==> config.mk <==
export PLATFORM = ihp-sg13g2
export DESIGN_NAME = fir_param_core
export DESIGN_NICKNAME = d
export VERILOG_FILES = /design/src/rtl/fir_param_core.sv
export SDC_FILE = /design/constraint.sdc
export NUM_CORES = 1
export LEC_CHECK = 0
export BUFFER_PORTS_ARGS = -buffer_cell sg13g2_buf_2
export CORE_ASPECT_RATIO = 1.5
export CORE_MARGIN = 22
export CORE_UTILIZATION = 64
export CTS_CLUSTER_DIAMETER = 200
export DETAILED_ROUTE_END_ITERATION = 16
export HOLD_SLACK_MARGIN = 0.08
export PLACE_DENSITY = 0.89
export SLEW_MARGIN = 20
export SYNTH_ARGS = -nofsm -noshare
export SYNTH_HDL_FRONTEND = slang
export SYNTH_SLANG_ARGS = --single-unit
==> constraint.sdc <==
create_clock -name clk -period 4.35 [get_ports clk]
set_clock_uncertainty 0.2 [all_clocks]
set_input_delay 0.2175 -clock clk [delete_from_list [all_inputs] [get_ports clk]]
set_output_delay 0.2175 -clock clk [all_outputs]
set_load 0.01 [all_outputs]
==> src/rtl/fir_param_core.sv <==
// Streaming signed FIR filter with serially reloadable, double-buffered coefficients
// and a saturated, registered output.
module fir_param_core #(
  parameter int DATA_W        = 6,
  parameter int COEF_W        = 2,
  parameter int TAPS          = 8,
  parameter int OUT_W         = 8,
  parameter int CLEAR_ON_IDLE = 1
) (
  input  logic                     clk,
  input  logic                     reset,
  input  logic                     in_valid,
  output logic                     in_ready,
  input  logic signed [DATA_W-1:0] in_data,
  input  logic                     coef_start,
  input  logic                     coef_valid,
  input  logic signed [COEF_W-1:0] coef_in,
  output logic                     coef_done,
  output logic                     out_valid,
  output logic signed [OUT_W-1:0]  out_data,
  output logic                     out_sat,
  output logic                     busy
);

  localparam int ACC_W  = DATA_W + COEF_W + $clog2(TAPS);
  localparam int PROD_W = DATA_W + COEF_W;
  localparam int EXT_W  = (ACC_W > OUT_W) ? ACC_W : OUT_W + 1;
  localparam int IDX_W  = $clog2(TAPS);

  localparam logic [1:0] ST_IDLE = 2'd0;
  localparam logic [1:0] ST_RUN  = 2'd1;
  localparam logic [1:0] ST_LOAD = 2'd2;

  localparam logic signed [EXT_W-1:0] SAT_MAX = {{(EXT_W-OUT_W+1){1'b0}}, {(OUT_W-1){1'b1}}};
  localparam logic signed [EXT_W-1:0] SAT_MIN = {{(EXT_W-OUT_W+1){1'b1}}, {(OUT_W-1){1'b0}}};

  logic [1:0]               state;
  logic signed [DATA_W-1:0] x      [TAPS];
  logic signed [COEF_W-1:0] active [TAPS];
  logic signed [COEF_W-1:0] shadow [TAPS];
  logic [IDX_W-1:0]         idx;
  logic                     pend;

  logic                     accept;
  logic                     commit;
  logic                     run_to_idle;
  logic signed [PROD_W-1:0] prod;
  logic signed [ACC_W-1:0]  sum;
  logic signed [EXT_W-1:0]  sum_ext;
  logic signed [OUT_W-1:0]  sat_data;
  logic                     sat_flag;

  assign in_ready    = (state != ST_LOAD);
  assign busy        = (state != ST_IDLE);
  // coef_start wins over a simultaneous sample, so that sample is refused.
  assign accept      = in_valid && in_ready && !coef_start;
  assign commit      = (state == ST_LOAD) && coef_valid && (idx == IDX_W'(TAPS - 1));
  assign run_to_idle = (state == ST_RUN) && !in_valid && !coef_start;

  always_comb begin
    prod = '0;
    sum  = '0;
    for (int unsigned k = 0; k < TAPS; k++) begin
      prod = PROD_W'(x[k]) * PROD_W'(active[k]);
      sum  = sum + ACC_W'(prod);
    end
  end

  assign sum_ext = EXT_W'(sum);

  always_comb begin
    sat_data = sum_ext[OUT_W-1:0];
    sat_flag = 1'b0;
    if (sum_ext > SAT_MAX) begin
      sat_data = SAT_MAX[OUT_W-1:0];
      sat_flag = 1'b1;
    end else if (sum_ext < SAT_MIN) begin
      sat_data = SAT_MIN[OUT_W-1:0];
      sat_flag = 1'b1;
    end
  end

  always_ff @(posedge clk) begin
    if (reset) begin
      state     <= ST_IDLE;
      idx       <= '0;
      pend      <= 1'b0;
      coef_done <= 1'b0;
      out_valid <= 1'b0;
      out_data  <= '0;
      out_sat   <= 1'b0;
      for (int unsigned k = 0; k < TAPS; k++) begin
        x[k]      <= '0;
        shadow[k] <= '0;
        active[k] <= (k % 2 == 0) ? COEF_W'(1) : '0;
      end
    end else begin
      coef_done <= commit;
      pend      <= accept;
      out_valid <= pend;
      // The sum seen here already reflects the sample accepted on the previous edge.
      if (pend) begin
        out_data <= sat_data;
        out_sat  <= sat_flag;
      end

      case (state)
        ST_IDLE: begin
          if (coef_start)  state <= ST_LOAD;
          else if (accept) state <= ST_RUN;
        end
        ST_RUN: begin
          if (coef_start)     state <= ST_LOAD;
          else if (!in_valid) state <= ST_IDLE;
        end
        ST_LOAD: begin
          if (commit) state <= ST_IDLE;
        end
        default: state <= ST_IDLE;
      endcase

      if (accept) begin
        x[0] <= in_data;
        for (int unsigned k = 1; k < TAPS; k++) x[k] <= x[k-1];
      end else if (commit || (run_to_idle && CLEAR_ON_IDLE != 0)) begin
        for (int unsigned k = 0; k < TAPS; k++) x[k] <= '0;
      end

      if (state == ST_LOAD && coef_valid) begin
        shadow[idx] <= coef_in;
        idx         <= commit ? '0 : idx + IDX_W'(1);
      end

      // The last coefficient bypasses the shadow bank straight into the active set.
      if (commit) begin
        for (int unsigned k = 0; k < TAPS - 1; k++) active[k] <= shadow[k];
        active[TAPS-1] <= coef_in;
      end
    end
  end

endmodule

-- Word-level counts from Yosys, hierarchy flattened
Memories as Yosys holds them, arrays and structs flattened.
Cells that the tools add are included.
- memories kept: 3
- bits in writable memories: 80
- input port bits: 13
- output and inout port bits: 13
- flip-flop bits (word level): 17
- logic and storage cells: 125
- multiply operators: 8
- equality and inequality tests: 7
- muxes and demuxes: 53
- bitwise logic cells: 24
- add/subtract/negate cells: 8
- reduce and logical (&&, ||, !) cells: 13
- magnitude comparators: 2
- memory list (name ; words ; width ; read ports ; clocked after Yosys merged registers in ; write ports ; RTL line ; RTL):
    x ; 8 ; 6 ; 8 ; 0 ; 8 ; 38 ; logic signed [DATA_W-1:0] x [TAPS];
    active ; 8 ; 2 ; 8 ; 0 ; 8 ; 39 ; logic signed [COEF_W-1:0] active [TAPS];
    shadow ; 8 ; 2 ; 7 ; 0 ; 8 ; 40 ; logic signed [COEF_W-1:0] shadow [TAPS];
- operators by type and width (operator ; number):
    $mux 6 ; 16
    $mul 6x2->8 ; 8
    $add 11x8->11 ; 4
    $mux 2 ; 14
    $or 1x1->1 ; 24
    $mux 1 ; 18
    $mux 8 ; 2
    $add 10x8->11 ; 1
    $gt 11x8->1 const B ; 1
    $lt 11x8->1 const B ; 1
    $add 9x8->10 ; 1
    $add 8x8->9 ; 1
    $logic_and 1x1->1 ; 6
    $mux 3 ; 2
    $ne 3x3->1 const B ; 2
    $pmux 2 s3 ; 1
    $ne 2x2->1 const B ; 2
    $add 3x1->3 const B ; 1
    $eq 3x3->1 const B ; 1
    $reduce_and 3->1 ; 1
    $eq 2x1->1 const B ; 1
    $eq 2x2->1 const B ; 1
    $logic_not 1->1 ; 2
    $logic_not 2->1 ; 1
    other kinds (3) ; 3

-- Logic depth before layout (Yosys ltp)
Gate-level depths: netlist of the first run.
- depth in word-level cells: 11
- depth in mapped cells: 25
- mapped depth without buffers: 19

-- Worst setup path before layout of the first run
OpenSTA, ideal clock, no wires.
- path kind: reg2reg
- start: mem active[7][0] (netlist: active[1][6])
- end: reg out_data[3]
- data arrival time: 3.087 ns
- data required time: 4.034 ns
- cell stages (with the launch flop): 25
- slack: 0.947 ns
- library setup time: 0.116 ns
- clock period less this slack: 3.403 ns
- path buffers: 5
- cell sequence: dfrbpq_1 > buf_4 > and2_1 > buf_2 > xnor2_1 > xnor2_1 > a21o_1 > and4_1 > buf_2 > or3_1 > nand4_1 > and3_1 > or3_1 > buf_2 > mux2_1 > nor4_1 > xor2_1 > o21ai_1 > a21o_1 > and3_2 > a221oi_1 > o21ai_1 > buf_4 > a221oi_1 > or3_1
- RTL lines (what ; RTL line ; RTL):
    start, declared ; 39 ;
    end signal, assigned ; 103 ; out_data <= sat_data;
    end, declared ; 20 ; output logic signed [OUT_W-1:0] out_data,

==> results.sh, run 1 <==
export IMPL_drt_initial_drc_count=782
export IMPL_drv_cap=0
export IMPL_multiInputGateArea_um2=11920
export IMPL_die_y_um=247.5
export IMPL_max_slew_margin_rel=0.8370
export IMPL_cp_top_family="compound AO/OA/AOI/OAI gates"
export IMPL_p_clk_frac=0.387
export IMPL_routed_via_density=6.540
export IMPL_period_minus_slack_ns=4.071
export IMPL_ys_flop_type="dfrbpq_1"
export IMPL_worstSetupPathType="reg2reg"
export IMPL_synth_warnings=1
export IMPL_ant_nets=0
export IMPL_clk_path_buf_depth=2
export IMPL_drive_above_1_share=0.03982
export IMPL_synth_cell_types=38
export IMPL_reg2regPathDepth=21
export IMPL_dp_cells=1484
export IMPL_seq_area_um2=4654
export IMPL_status="complete, but fails checks"
export IMPL_nNetsFinal=1546
export IMPL_combPwrFrac=0.053
export IMPL_tightest_slew_ns=0.4088
export IMPL_hpwl_um=28280
export IMPL_cpPeakStageDelay_ns=0.26
export IMPL_core_area_um2=27120
export IMPL_grt_start_max_net_pins=17
export IMPL_grtUsageTotal=0.1092
export IMPL_numCtsBuffers=17
export IMPL_post_route_util=0.7086
export IMPL_power_switching_uw=354.4
export IMPL_p_leak_uw=0.5859
export IMPL_syn_area_um2=17670
export IMPL_clock_latency_ns=0.30
export IMPL_min_path_cells=1
export IMPL_drt_wl_total_um=36140
export IMPL_syn_avg_cell_area_um2=12.50
export IMPL_path_buf_inv=2
export IMPL_hp_class="reg2reg"
export IMPL_fp_dieArea_um2=44460
export IMPL_finalInstanceArea_um2=19220
export IMPL_io_buffers=25
export IMPL_worstPathRequired_ns=4.33
export IMPL_grt_pass1_wl_um=56700
export IMPL_num_vias=10020
export IMPL_cp_num_cells=21
export IMPL_fill_cells=1367
export IMPL_cts_root_buf="buf_8"
export IMPL_cts_sinks=95
export IMPL_place_area_um2=18070
export IMPL_h_tree_depth=4
export IMPL_yosysTopAreaCellShare=0.2635
export IMPL_failed_checks="fanout limit"
export IMPL_maxClockFrequency_mhz=245.7
export IMPL_syn_inst=1413
export IMPL_path_max_fanout=8
export IMPL_antenna_found_initial=0
export IMPL_crit_slowest_cell="dfrbpq_1"
export IMPL_overflow=0
export IMPL_seq_power_share=0.559
export IMPL_yosysSeqAreaShare=0.2635
export IMPL_drt_wirelength_per_cell_um=23.59
export IMPL_synth_top_area_cell="dfrbpq_1"
export IMPL_cts_tree="built"
export IMPL_synth_most_common_cell="nand2_1"
export IMPL_synth_common_cells="259 x nand2_1, 115 x xnor2_1, 105 x a21oi_1"
export IMPL_dr_pass1_iters=5
export IMPL_gp_congestion=0.5236
export IMPL_tap_cells=0
export IMPL_clk_pin_slew_ns=0.03
export IMPL_rows=53
export IMPL_hold_viol=0
export IMPL_drv_fanout=1
export IMPL_synthTopCellsByArea="dfrbpq_1 26%, nand2_1 11%, xnor2_1 9.4%"
export IMPL_final_cells=1532
export IMPL_area_growth_pct=8.771
export IMPL_worstPathCellList="buf_1, nor2b_1, a21oi_1, o21ai_1, xor2_1, xor2_1, o21ai_1, nand2_1, xor2_1, mux2_1, nor4_1, nand4_1, a22oi_1, a22oi_1, a21o_1, and3_2, a221oi_1, o21ai_1, buf_1, a221oi_1, or3_1"
export IMPL_n_antenna_cell=0
export IMPL_ys_ff_latch=95
export IMPL_grt_pass1_vias=9072
export IMPL_initial_utilization=0.6515
export IMPL_p_per_area_nw_per_um2=111.2
export IMPL_start_kind="flop"
export IMPL_ir_worst_vdd_mv=4.205
export IMPL_fin_crit_sh=0.9358
export IMPL_swShare=0.1658
export IMPL_setup_viol=0
export IMPL_worst_ep_arrival_time_ns=4.05
export IMPL_internal_power_uw=1782
export IMPL_drv_slew=0
export IMPL_end_kind="flop"
export IMPL_drc=0
export IMPL_io_pins=26
export IMPL_die_x_um=179.7
worst reg2reg max path: stages, from the launching register on:
cell and delay, ns:
dfrbpq_1 0.26, buf_1 0.20, nor2b_1 0.20, a21oi_1 0.06, o21ai_1 0.21, xor2_1 0.20, xor2_1 0.16, o21ai_1 0.26
nand2_1 0.11, xor2_1 0.25, mux2_1 0.22, nor4_1 0.14, nand4_1 0.18, a22oi_1 0.11, a22oi_1 0.15, a21o_1 0.17
and3_2 0.11, a221oi_1 0.18, o21ai_1 0.12, buf_1 0.16, a221oi_1 0.16, or3_1 0.11
per-stage QoR:
| step | hold slack (ns) | power (uW) | setup WS, ns | TNS (ns) |
|---|---|---|---|---|
| CTS | 0.08086 | 2142 | 0.2111 | 0 |
| detailed placement | 0.07760 | 1308 | 0.2295 | 0 |
| global route | 0.1004 | 2189 | -0.01956 | -0.08905 |
| global placement | 0.06202 | 1305 | 0.3395 | 0 |
| finish | 0.08138 | 2137 | 0.2793 | 0 |
| floorplan | 0.04702 | 1280 | 0.9471 | 0 |
power groups by stage:
stage               combinational [uW]  clock, uW  sequential (uW)
floorplan                         76.3          0             1200
global placement                  98.9          0             1210
detailed placement                 101          0             1210
CTS                                109        838             1200
global route                       126        866             1200
finish                             114        828             1200
routing by layer:
layer | GRT usage | routed length (um) | vias up
Metal1 | - | - | 5045
Metal2 | 0.2993 | 19310 | 4421
Metal3 | 0.1358 | 12640 | 549
Metal4 | 0.02085 | 4156 | 5
Metal5 | 0 | 32 | -
area by class of cell:
| type | instances | area share |
|---|---|---|
| multi-input cells | 1174 | 0.6201 |
| clock inverters | 1 | 0.0002833 |
| clock buffers | 17 | 0.03900 |
| flip-flops and latches | 95 | 0.2422 |
| inverters | 49 | 0.01388 |
| repair buffers | 101 | 0.04872 |
| tie cells | 95 | 0.03588 |
placed cells by master (no fill, tap or decap):
| master | count |
|---|---|
| nand2_1 | 259 |
| xnor2_1 | 115 |
| and3_2 | 1 |
| or3_1 | 21 |
| nand2b_1 | 54 |
| nand3b_1 | 6 |
| mux2_1 | 13 |
| buf_16 | 16 |
| or4_1 | 5 |
| nor2b_1 | 23 |
| nor2_1 | 64 |
| a22oi_1 | 64 |
| nand2_2 | 3 |
| dfrbpq_1 | 95 |
| a21o_1 | 43 |
| nand3_1 | 38 |
| nor4_2 | 1 |
| or2_1 | 40 |
| a21oi_1 | 104 |
| tiehi | 95 |
| buf_2 | 27 |
| and3_1 | 14 |
| inv_1 | 50 |
| and2_1 | 43 |
| nand4_1 | 30 |
| buf_8 | 1 |
| nor2_2 | 1 |
| xor2_1 | 57 |
| a21oi_2 | 6 |
| buf_1 | 57 |
| o21ai_1 | 100 |
| nor3_2 | 1 |
| nor4_1 | 5 |
| dlygate4sd3_1 | 17 |
| nor3_1 | 21 |
| a221oi_1 | 24 |
| nor2b_2 | 4 |
| and4_1 | 14 |
registers in the layout (all words and copies together) (netlist names), 2 cells and up:
signal and flops:
shadow 14, active 16, state 2, x 48, out_data 8, idx 3
what timing repair did:
action / in CTS / in global routing
hold buffers: 17 / 0
endpoints found under the setup margin: 0 / 9
hold endpoints to repair: 27 / 0
setup buffers: 0 / 13
resized for setup: 0 / 3
final timing paths:
kind,from,end,slack [ns]
hold / removal,state[1]$_SDFFE_PP0P_,state[0]$_SDFFE_PP0P_,0.08
setup reg to reg,active[0][5]$_SDFFCE_PN0P_,out_data[5]$_SDFFE_PP0P_,0.28
setup / recovery,active[0][5]$_SDFFCE_PN0P_,out_data[5]$_SDFFE_PP0P_,0.28
hold reg to reg,state[1]$_SDFFE_PP0P_,state[0]$_SDFFE_PP0P_,0.08
logic make-up (layout without fill, tap and decap cells):
family	after synthesis	after routing	synth area share
and+or+nand+nor	648	648	0.3196
AOI/OAI and AO/OA	341	341	0.1993
xor gates and xnor gates	172	172	0.1413
buffers and inverters	143	168	0.06245
DFF	95	95	0.2635
muxes	13	13	0.01335
other	1	95	0.0004109
Note: power is estimated with default switching activity, not from simulation.
==> run 2: changes to the inputs <==
--- a/config.mk
+++ b/config.mk
@@ -12,7 +12,7 @@
 export CTS_CLUSTER_DIAMETER = 200
 export DETAILED_ROUTE_END_ITERATION = 16
 export HOLD_SLACK_MARGIN = 0.08
-export PLACE_DENSITY = 0.89
+export PLACE_DENSITY_LB_ADDON = 0.25
 export SLEW_MARGIN = 20
 export SYNTH_ARGS = -nofsm -noshare
 export SYNTH_HDL_FRONTEND = slang
==> run 2 against run 1 <==
- the flow still finishes with violations (fanout limit)
- register-to-register slack gained 0.07 ns
- global-route usage shrank 0.19 points
- clock-buffer cell count stayed put
- power about the same
- sequential power about the same
- setup slack improved by 0.070 ns
==> results.sh, run 2 (synthesis gave the netlist of run 1 again) <==
export IMPL_worstPathRequired_ns=4.32
export IMPL_cp_top_family="simple AND/OR/NAND/NOR gates"
export IMPL_overflow=0
export IMPL_end_kind="flop"
export IMPL_num_vias=9874
export IMPL_p_leak_uw=0.5866
export IMPL_failed_checks="fanout limit"
export IMPL_numCtsBuffers=17
export IMPL_holdWs_ns=0.08976
export IMPL_place_area_um2=18060
export IMPL_drv_slew=0
export IMPL_path_buf_inv=2
export IMPL_critical_path_startpoint="active[1][1]$_SDFFCE_PN0P_"
export IMPL_clk_path_buf_depth=2
export IMPL_drv_fanout=1
export IMPL_hp_class="reg2reg"
export IMPL_initial_utilization=0.6515
export IMPL_top_register="x"
export IMPL_max_slew_margin_rel=0.8280
export IMPL_finalInstanceArea_um2=19240
export IMPL_r2r_start="active[1][1]$_SDFFCE_PN0P_"
export IMPL_grt_pass1_wl_um=55850
export IMPL_cp_common_cell="xnor2_1"
export IMPL_cts_sinks=95
export IMPL_grt_pass1_vias=8926
export IMPL_start_kind="flop"
export IMPL_p_per_area_nw_per_um2=111.2
export IMPL_ir_worst_vdd_mv=20.78
export IMPL_hpwl_um=28560
export IMPL_period_minus_slack_ns=4.000
export IMPL_clk_pin_slew_ns=0.03
export IMPL_crit_slowest_cell="nand4_1"
export IMPL_layout_common_cells="259 x nand2_1, 115 x xnor2_1, 104 x a21oi_1"
export IMPL_io_buffers=25
export IMPL_rsz0062_at_grt="false"
export IMPL_area_growth_pct=8.894
export IMPL_fp_dieArea_um2=44460
export IMPL_n_antenna_cell=0
export IMPL_h_tree_depth=4
export IMPL_ant_nets=0
export IMPL_status="complete, but fails checks"
export IMPL_path_max_fanout=8
export IMPL_worstHoldStart="shadow[4][1]$_SDFFCE_PN0P_"
export IMPL_die_y_um=247.5
export IMPL_final_common_cell="nand2_1"
export IMPL_drt_wirelength_per_cell_um=23.28
export IMPL_worstPathCellList="buf_1, nor2b_1, xnor2_1, xor2_1, o21ai_1, a22oi_1, o21ai_1, nand4_1, and3_1, or2_1, xor2_1, xnor2_1, xnor2_1, a22oi_1, buf_1, nand2_1, mux2_1, nor4_1, nor3_2, a221oi_1, a21oi_1"
export IMPL_tightest_slew_ns=0.4313
export IMPL_rows=53
export IMPL_grtUsageTotal=0.1073
export IMPL_cts_tree="built"
export IMPL_grt_start_max_net_pins=17
export IMPL_drc=0
export IMPL_maxClockFrequency_mhz=250.0
export IMPL_cts_root_buf="buf_8"
export IMPL_tap_cells=0
export IMPL_dr_pass1_iters=5
export IMPL_core_area_um2=27120
export IMPL_top_regs="x x48, active x16, shadow x14"
export IMPL_nNetsFinal=1550
export IMPL_cpPeakStageDelay_ns=0.24
export IMPL_fin_crit_sh=0.9196
export IMPL_largest_reg_flops=48
export IMPL_clock_latency_ns=0.30
export IMPL_worst_ep_arrival_time_ns=3.97
export IMPL_worstSetupPathType="reg2reg"
export IMPL_drv_cap=0
export IMPL_hold_viol=0
export IMPL_setup_viol=0
export IMPL_drive_above_1_share=0.04362
export IMPL_io_pins=26
export IMPL_routed_via_density=6.428
export IMPL_gp_congestion=0.5304
export IMPL_die_x_um=179.7
export IMPL_drt_initial_drc_count=774
export IMPL_drt_wl_total_um=35760
export IMPL_antenna_found_initial=0
export IMPL_tns_ns=0
-- run 2: changes by cell type in the layout (fill, tap and decap cells not counted), sizes merged --
cell | previous run | this run
buf | 101 | 107
dlygate4sd3 | 17 | 15
-- run 2: worst paths after layout --
check,endpoint,slack (ns),cells after the start
max reg2reg,out_sat$_SDFFE_PP0P_,0.35,21
min,active[1][1]$_SDFFCE_PN0P_,0.09,2
min reg2reg,active[1][1]$_SDFFCE_PN0P_,0.09,2
max,out_sat$_SDFFE_PP0P_,0.35,21
-- run 2: worst min-delay path, delay by kind of cell, from the launching register on --
family / cells / cell delay, ns
and+or+nand+nor: 1 / 0.03
DFF: 1 / 0.17
AOI/OAI and AO/OA: 1 / 0.05
-- run 2: layout make-up --
class                   instances  area (um2)
multi-input cells            1174       11920
fillers                      1360        7880
flip-flops and latches         95        4656
repair buffers                105       956.2
clock buffers                  17       749.3
tie cells                      95       689.5
inverters                      49       266.7
clock inverters                 1       5.443
-- run 2: repair_timing --
action,in CTS,in global routing
endpoints found under the hold margin,27,0
gates resized for setup,0,8
setup endpoints to repair,0,9
hold buffers,15,0
setup buffers,0,21
-- run 2: through the flow --
step           setup slack [ns]  cells    util  power, uW
2_1_floorplan            0.9471   1507       -       1280
3_3_place_gp             0.3649   1482  0.6659       1307
3_5_place_dp             0.2067   1482  0.6659       1309
4_1_cts                  0.1476   1515  0.7028       2143
5_1_grt                0.008248   1536  0.7094       2193
6_report                 0.3497   1536  0.7094       2138
-- run 2: power breakdown --
group	internal, uW	total [uW]	switching (uW)
clock network	551	826	275
registers	1190	1200	6.98
logic	44.1	116	71.8
total	1780	2140	354
-- run 2: routing by layer --
| metal | track usage | up-vias | wire length (um) |
|---|---|---|---|
| Metal1 | - | 5046 | - |
| Metal5 | 0 | - | 40 |
| Metal3 | 0.1371 | 463 | 12740 |
| Metal4 | 0.01263 | 5 | 3505 |
| Metal2 | 0.2973 | 4360 | 19460 |
==> run 3: changes to the inputs <==
--- a/config.mk
+++ b/config.mk
@@ -12,7 +12,9 @@
 export CTS_CLUSTER_DIAMETER = 200
 export DETAILED_ROUTE_END_ITERATION = 16
 export HOLD_SLACK_MARGIN = 0.08
+export MAX_ROUTING_LAYER = Metal4
 export PLACE_DENSITY_LB_ADDON = 0.25
+export RECOVER_POWER = 50
 export SLEW_MARGIN = 20
 export SYNTH_ARGS = -nofsm -noshare
 export SYNTH_HDL_FRONTEND = slang
==> run 3 against run 2 <==
- combinational power hardly changed
- worst hold slack about the same
- sequential cell count is the same
- critical path depth unchanged
- setup slack improved by 0.012 ns
- sequential power is essentially flat
- utilization fell by 0.18 points
- fmax increased by 0.30%
- wire length barely moved
- the flow still finishes with violations (fanout limit)
- global-route usage rose by 4.1 points
- clock power hardly changed
- register-to-register slack barely moved
- critical path type unchanged
==> results.sh, run 3 (synthesis gave the netlist of run 1 again) <==
export IMPL_ant_nets=0
export IMPL_tns_ns=0
export IMPL_routed_via_density=6.468
export IMPL_hp_class="reg2reg"
export IMPL_overflow=0
export IMPL_status="complete, but fails checks"
export IMPL_antenna_found_initial=0
export IMPL_die_x_um=179.7
export IMPL_area_growth_pct=8.617
export IMPL_cts_tree="built"
export IMPL_clk_path_buf_depth=2
export IMPL_cts_root_buf="buf_8"
export IMPL_worstPathCellList="buf_1, nor2b_1, xnor2_1, xor2_1, o21ai_1, a22oi_1, o21ai_1, nand4_1, and3_1, or2_1, xor2_1, xnor2_1, xnor2_1, a22oi_1, buf_1, nand2_1, mux2_1, nor4_1, nor3_2, a221oi_1, a21oi_1"
export IMPL_path_max_fanout=8
export IMPL_n_antenna_cell=0
export IMPL_worst_ep_arrival_time_ns=3.96
export IMPL_max_slew_margin_rel=0.8246
export IMPL_numCtsBuffers=17
export IMPL_reg2regPathDepth=21
export IMPL_dr_wl_metal4_um=3464
export IMPL_cp_common_cell="xnor2_1"
export IMPL_gp_congestion=0.6572
export IMPL_grt_start_max_net_pins=17
export IMPL_tightest_slew_ns=0.4398
export IMPL_hold_viol=0
export IMPL_tap_cells=0
export IMPL_wl_metal3_um=12820
export IMPL_setup_viol=0
export IMPL_drive_above_1_share=0.03392
export IMPL_min_path_cells=2
export IMPL_end_kind="flop"
export IMPL_drv_cap=0
export IMPL_maxClockFrequency_mhz=250.7
export IMPL_final_common_cell="nand2_1"
export IMPL_routed_top_layer="Metal4"
export IMPL_drc=0
export IMPL_top_register="x"
export IMPL_num_vias=9916
export IMPL_grt_pass1_wl_um=56010
export IMPL_rows=53
export IMPL_io_buffers=25
export IMPL_pre_cts_ws_ns=0.2067
export IMPL_period_minus_slack_ns=3.988
export IMPL_failed_checks="fanout limit"
export IMPL_worstHoldStart="shadow[4][1]$_SDFFCE_PN0P_"
export IMPL_dr_pass1_iters=5
export IMPL_worstPathRequired_ns=4.33
export IMPL_io_pins=26
export IMPL_fp_dieArea_um2=44460
export IMPL_clk_pin_slew_ns=0.03
export IMPL_cp_top_family="simple AND/OR/NAND/NOR gates"
export IMPL_drt_wl_total_um=35780
export IMPL_hpwl_um=28560
export IMPL_initial_utilization=0.6515
export IMPL_crit_slowest_cell="nand4_1"
export IMPL_largest_reg_flops=48
export IMPL_grt_pass1_vias=8958
export IMPL_cpPeakStageDelay_ns=0.24
export IMPL_core_area_um2=27120
export IMPL_cp_num_cells=21
export IMPL_ir_worst_vdd_mv=20.76
export IMPL_drt_wirelength_per_cell_um=23.34
export IMPL_drv_slew=0
export IMPL_nNetsFinal=1547
export IMPL_layout_common_cells="259 x nand2_1, 115 x xnor2_1, 104 x a21oi_1"
export IMPL_clock_latency_ns=0.30
export IMPL_start_kind="flop"
export IMPL_worstSetupPathType="reg2reg"
export IMPL_path_buf_inv=2
export IMPL_h_tree_depth=4
export IMPL_die_y_um=247.5
export IMPL_grtUsageTotal=0.1482
export IMPL_fin_crit_sh=0.9168
export IMPL_critical_path_startpoint="active[1][1]$_SDFFCE_PN0P_"
export IMPL_setup_slack_ns=0.3618
export IMPL_top_regs="x x48, active x16, shadow x14"
export IMPL_drv_fanout=1
export IMPL_r2r_start="active[1][1]$_SDFFCE_PN0P_"
export IMPL_drt_initial_drc_count=840
export IMPL_p_leak_uw=0.5870
export IMPL_wl_metal2_um=19490
export IMPL_p_per_area_nw_per_um2=111.4
export IMPL_cts_sinks=95
-- run 3: cell types whose count changed in the layout (fill, tap and decap cells not counted), sizes merged --
cell,change
buf,-3
-- run 3: what timing repair did --
action,in CTS,in global routing
hold buffers,15,0
endpoints found under the hold margin,27,0
setup buffers,0,18
setup endpoints to repair,0,9
gates resized for setup,0,9
-- run 3: stage by stage --
step	power, uW	std cells	area [um2]	util	hold WS (ns)
2_1_floorplan	1280	1507	18350	-	0.04702
3_3_place_gp	1307	1482	18060	0.6659	0.06915
3_5_place_dp	1309	1482	18060	0.6659	0.07024
4_1_cts	2143	1515	19060	0.7028	0.08444
5_1_grt	2192	1533	19190	0.7076	0.08971
6_report	2138	1533	19190	0.7076	0.08961
-- run 3: worst paths after layout --
kind | endpoint | slack, ns
worst max-delay path | out_sat$_SDFFE_PP0P_ | 0.36
worst min-delay path | active[1][1]$_SDFFCE_PN0P_ | 0.09
worst max register to register | out_sat$_SDFFE_PP0P_ | 0.36
worst min register to register | active[1][1]$_SDFFCE_PN0P_ | 0.09
-- run 3: where the power goes --
| part | internal, uW | total (uW) | switching, uW |
|---|---|---|---|
| Clock | 551 | 827 | 276 |
| Sequential | 1190 | 1200 | 6.90 |
| Combinational | 42.8 | 115 | 71.7 |
| Total | 1780 | 2140 | 354 |
-- run 3: area by class of cell --
cell class	count	area, um2
fill	1371	7929
sequential	95	4658
tie	95	689.5
multi-input combinational	1174	11920
clock buffer	17	749.3
inverter	49	266.7
clock inverter	1	5.443
timing repair buffer	102	905.4
-- run 3: worst min-delay path, stage by stage, from the launching register on --
cell and delay [ns]:
dfrbpq_1 0.17, nand2_1 0.03, a21oi_1 0.05
-- run 3: layer usage --
| metal | track usage | vias to the layer above |
|---|---|---|
| Metal5 | - | - |
| Metal4 | 0.01263 | 0 |
| Metal3 | 0.1371 | 475 |
| Metal2 | 0.2976 | 4398 |
| Metal1 | - | 5043 |
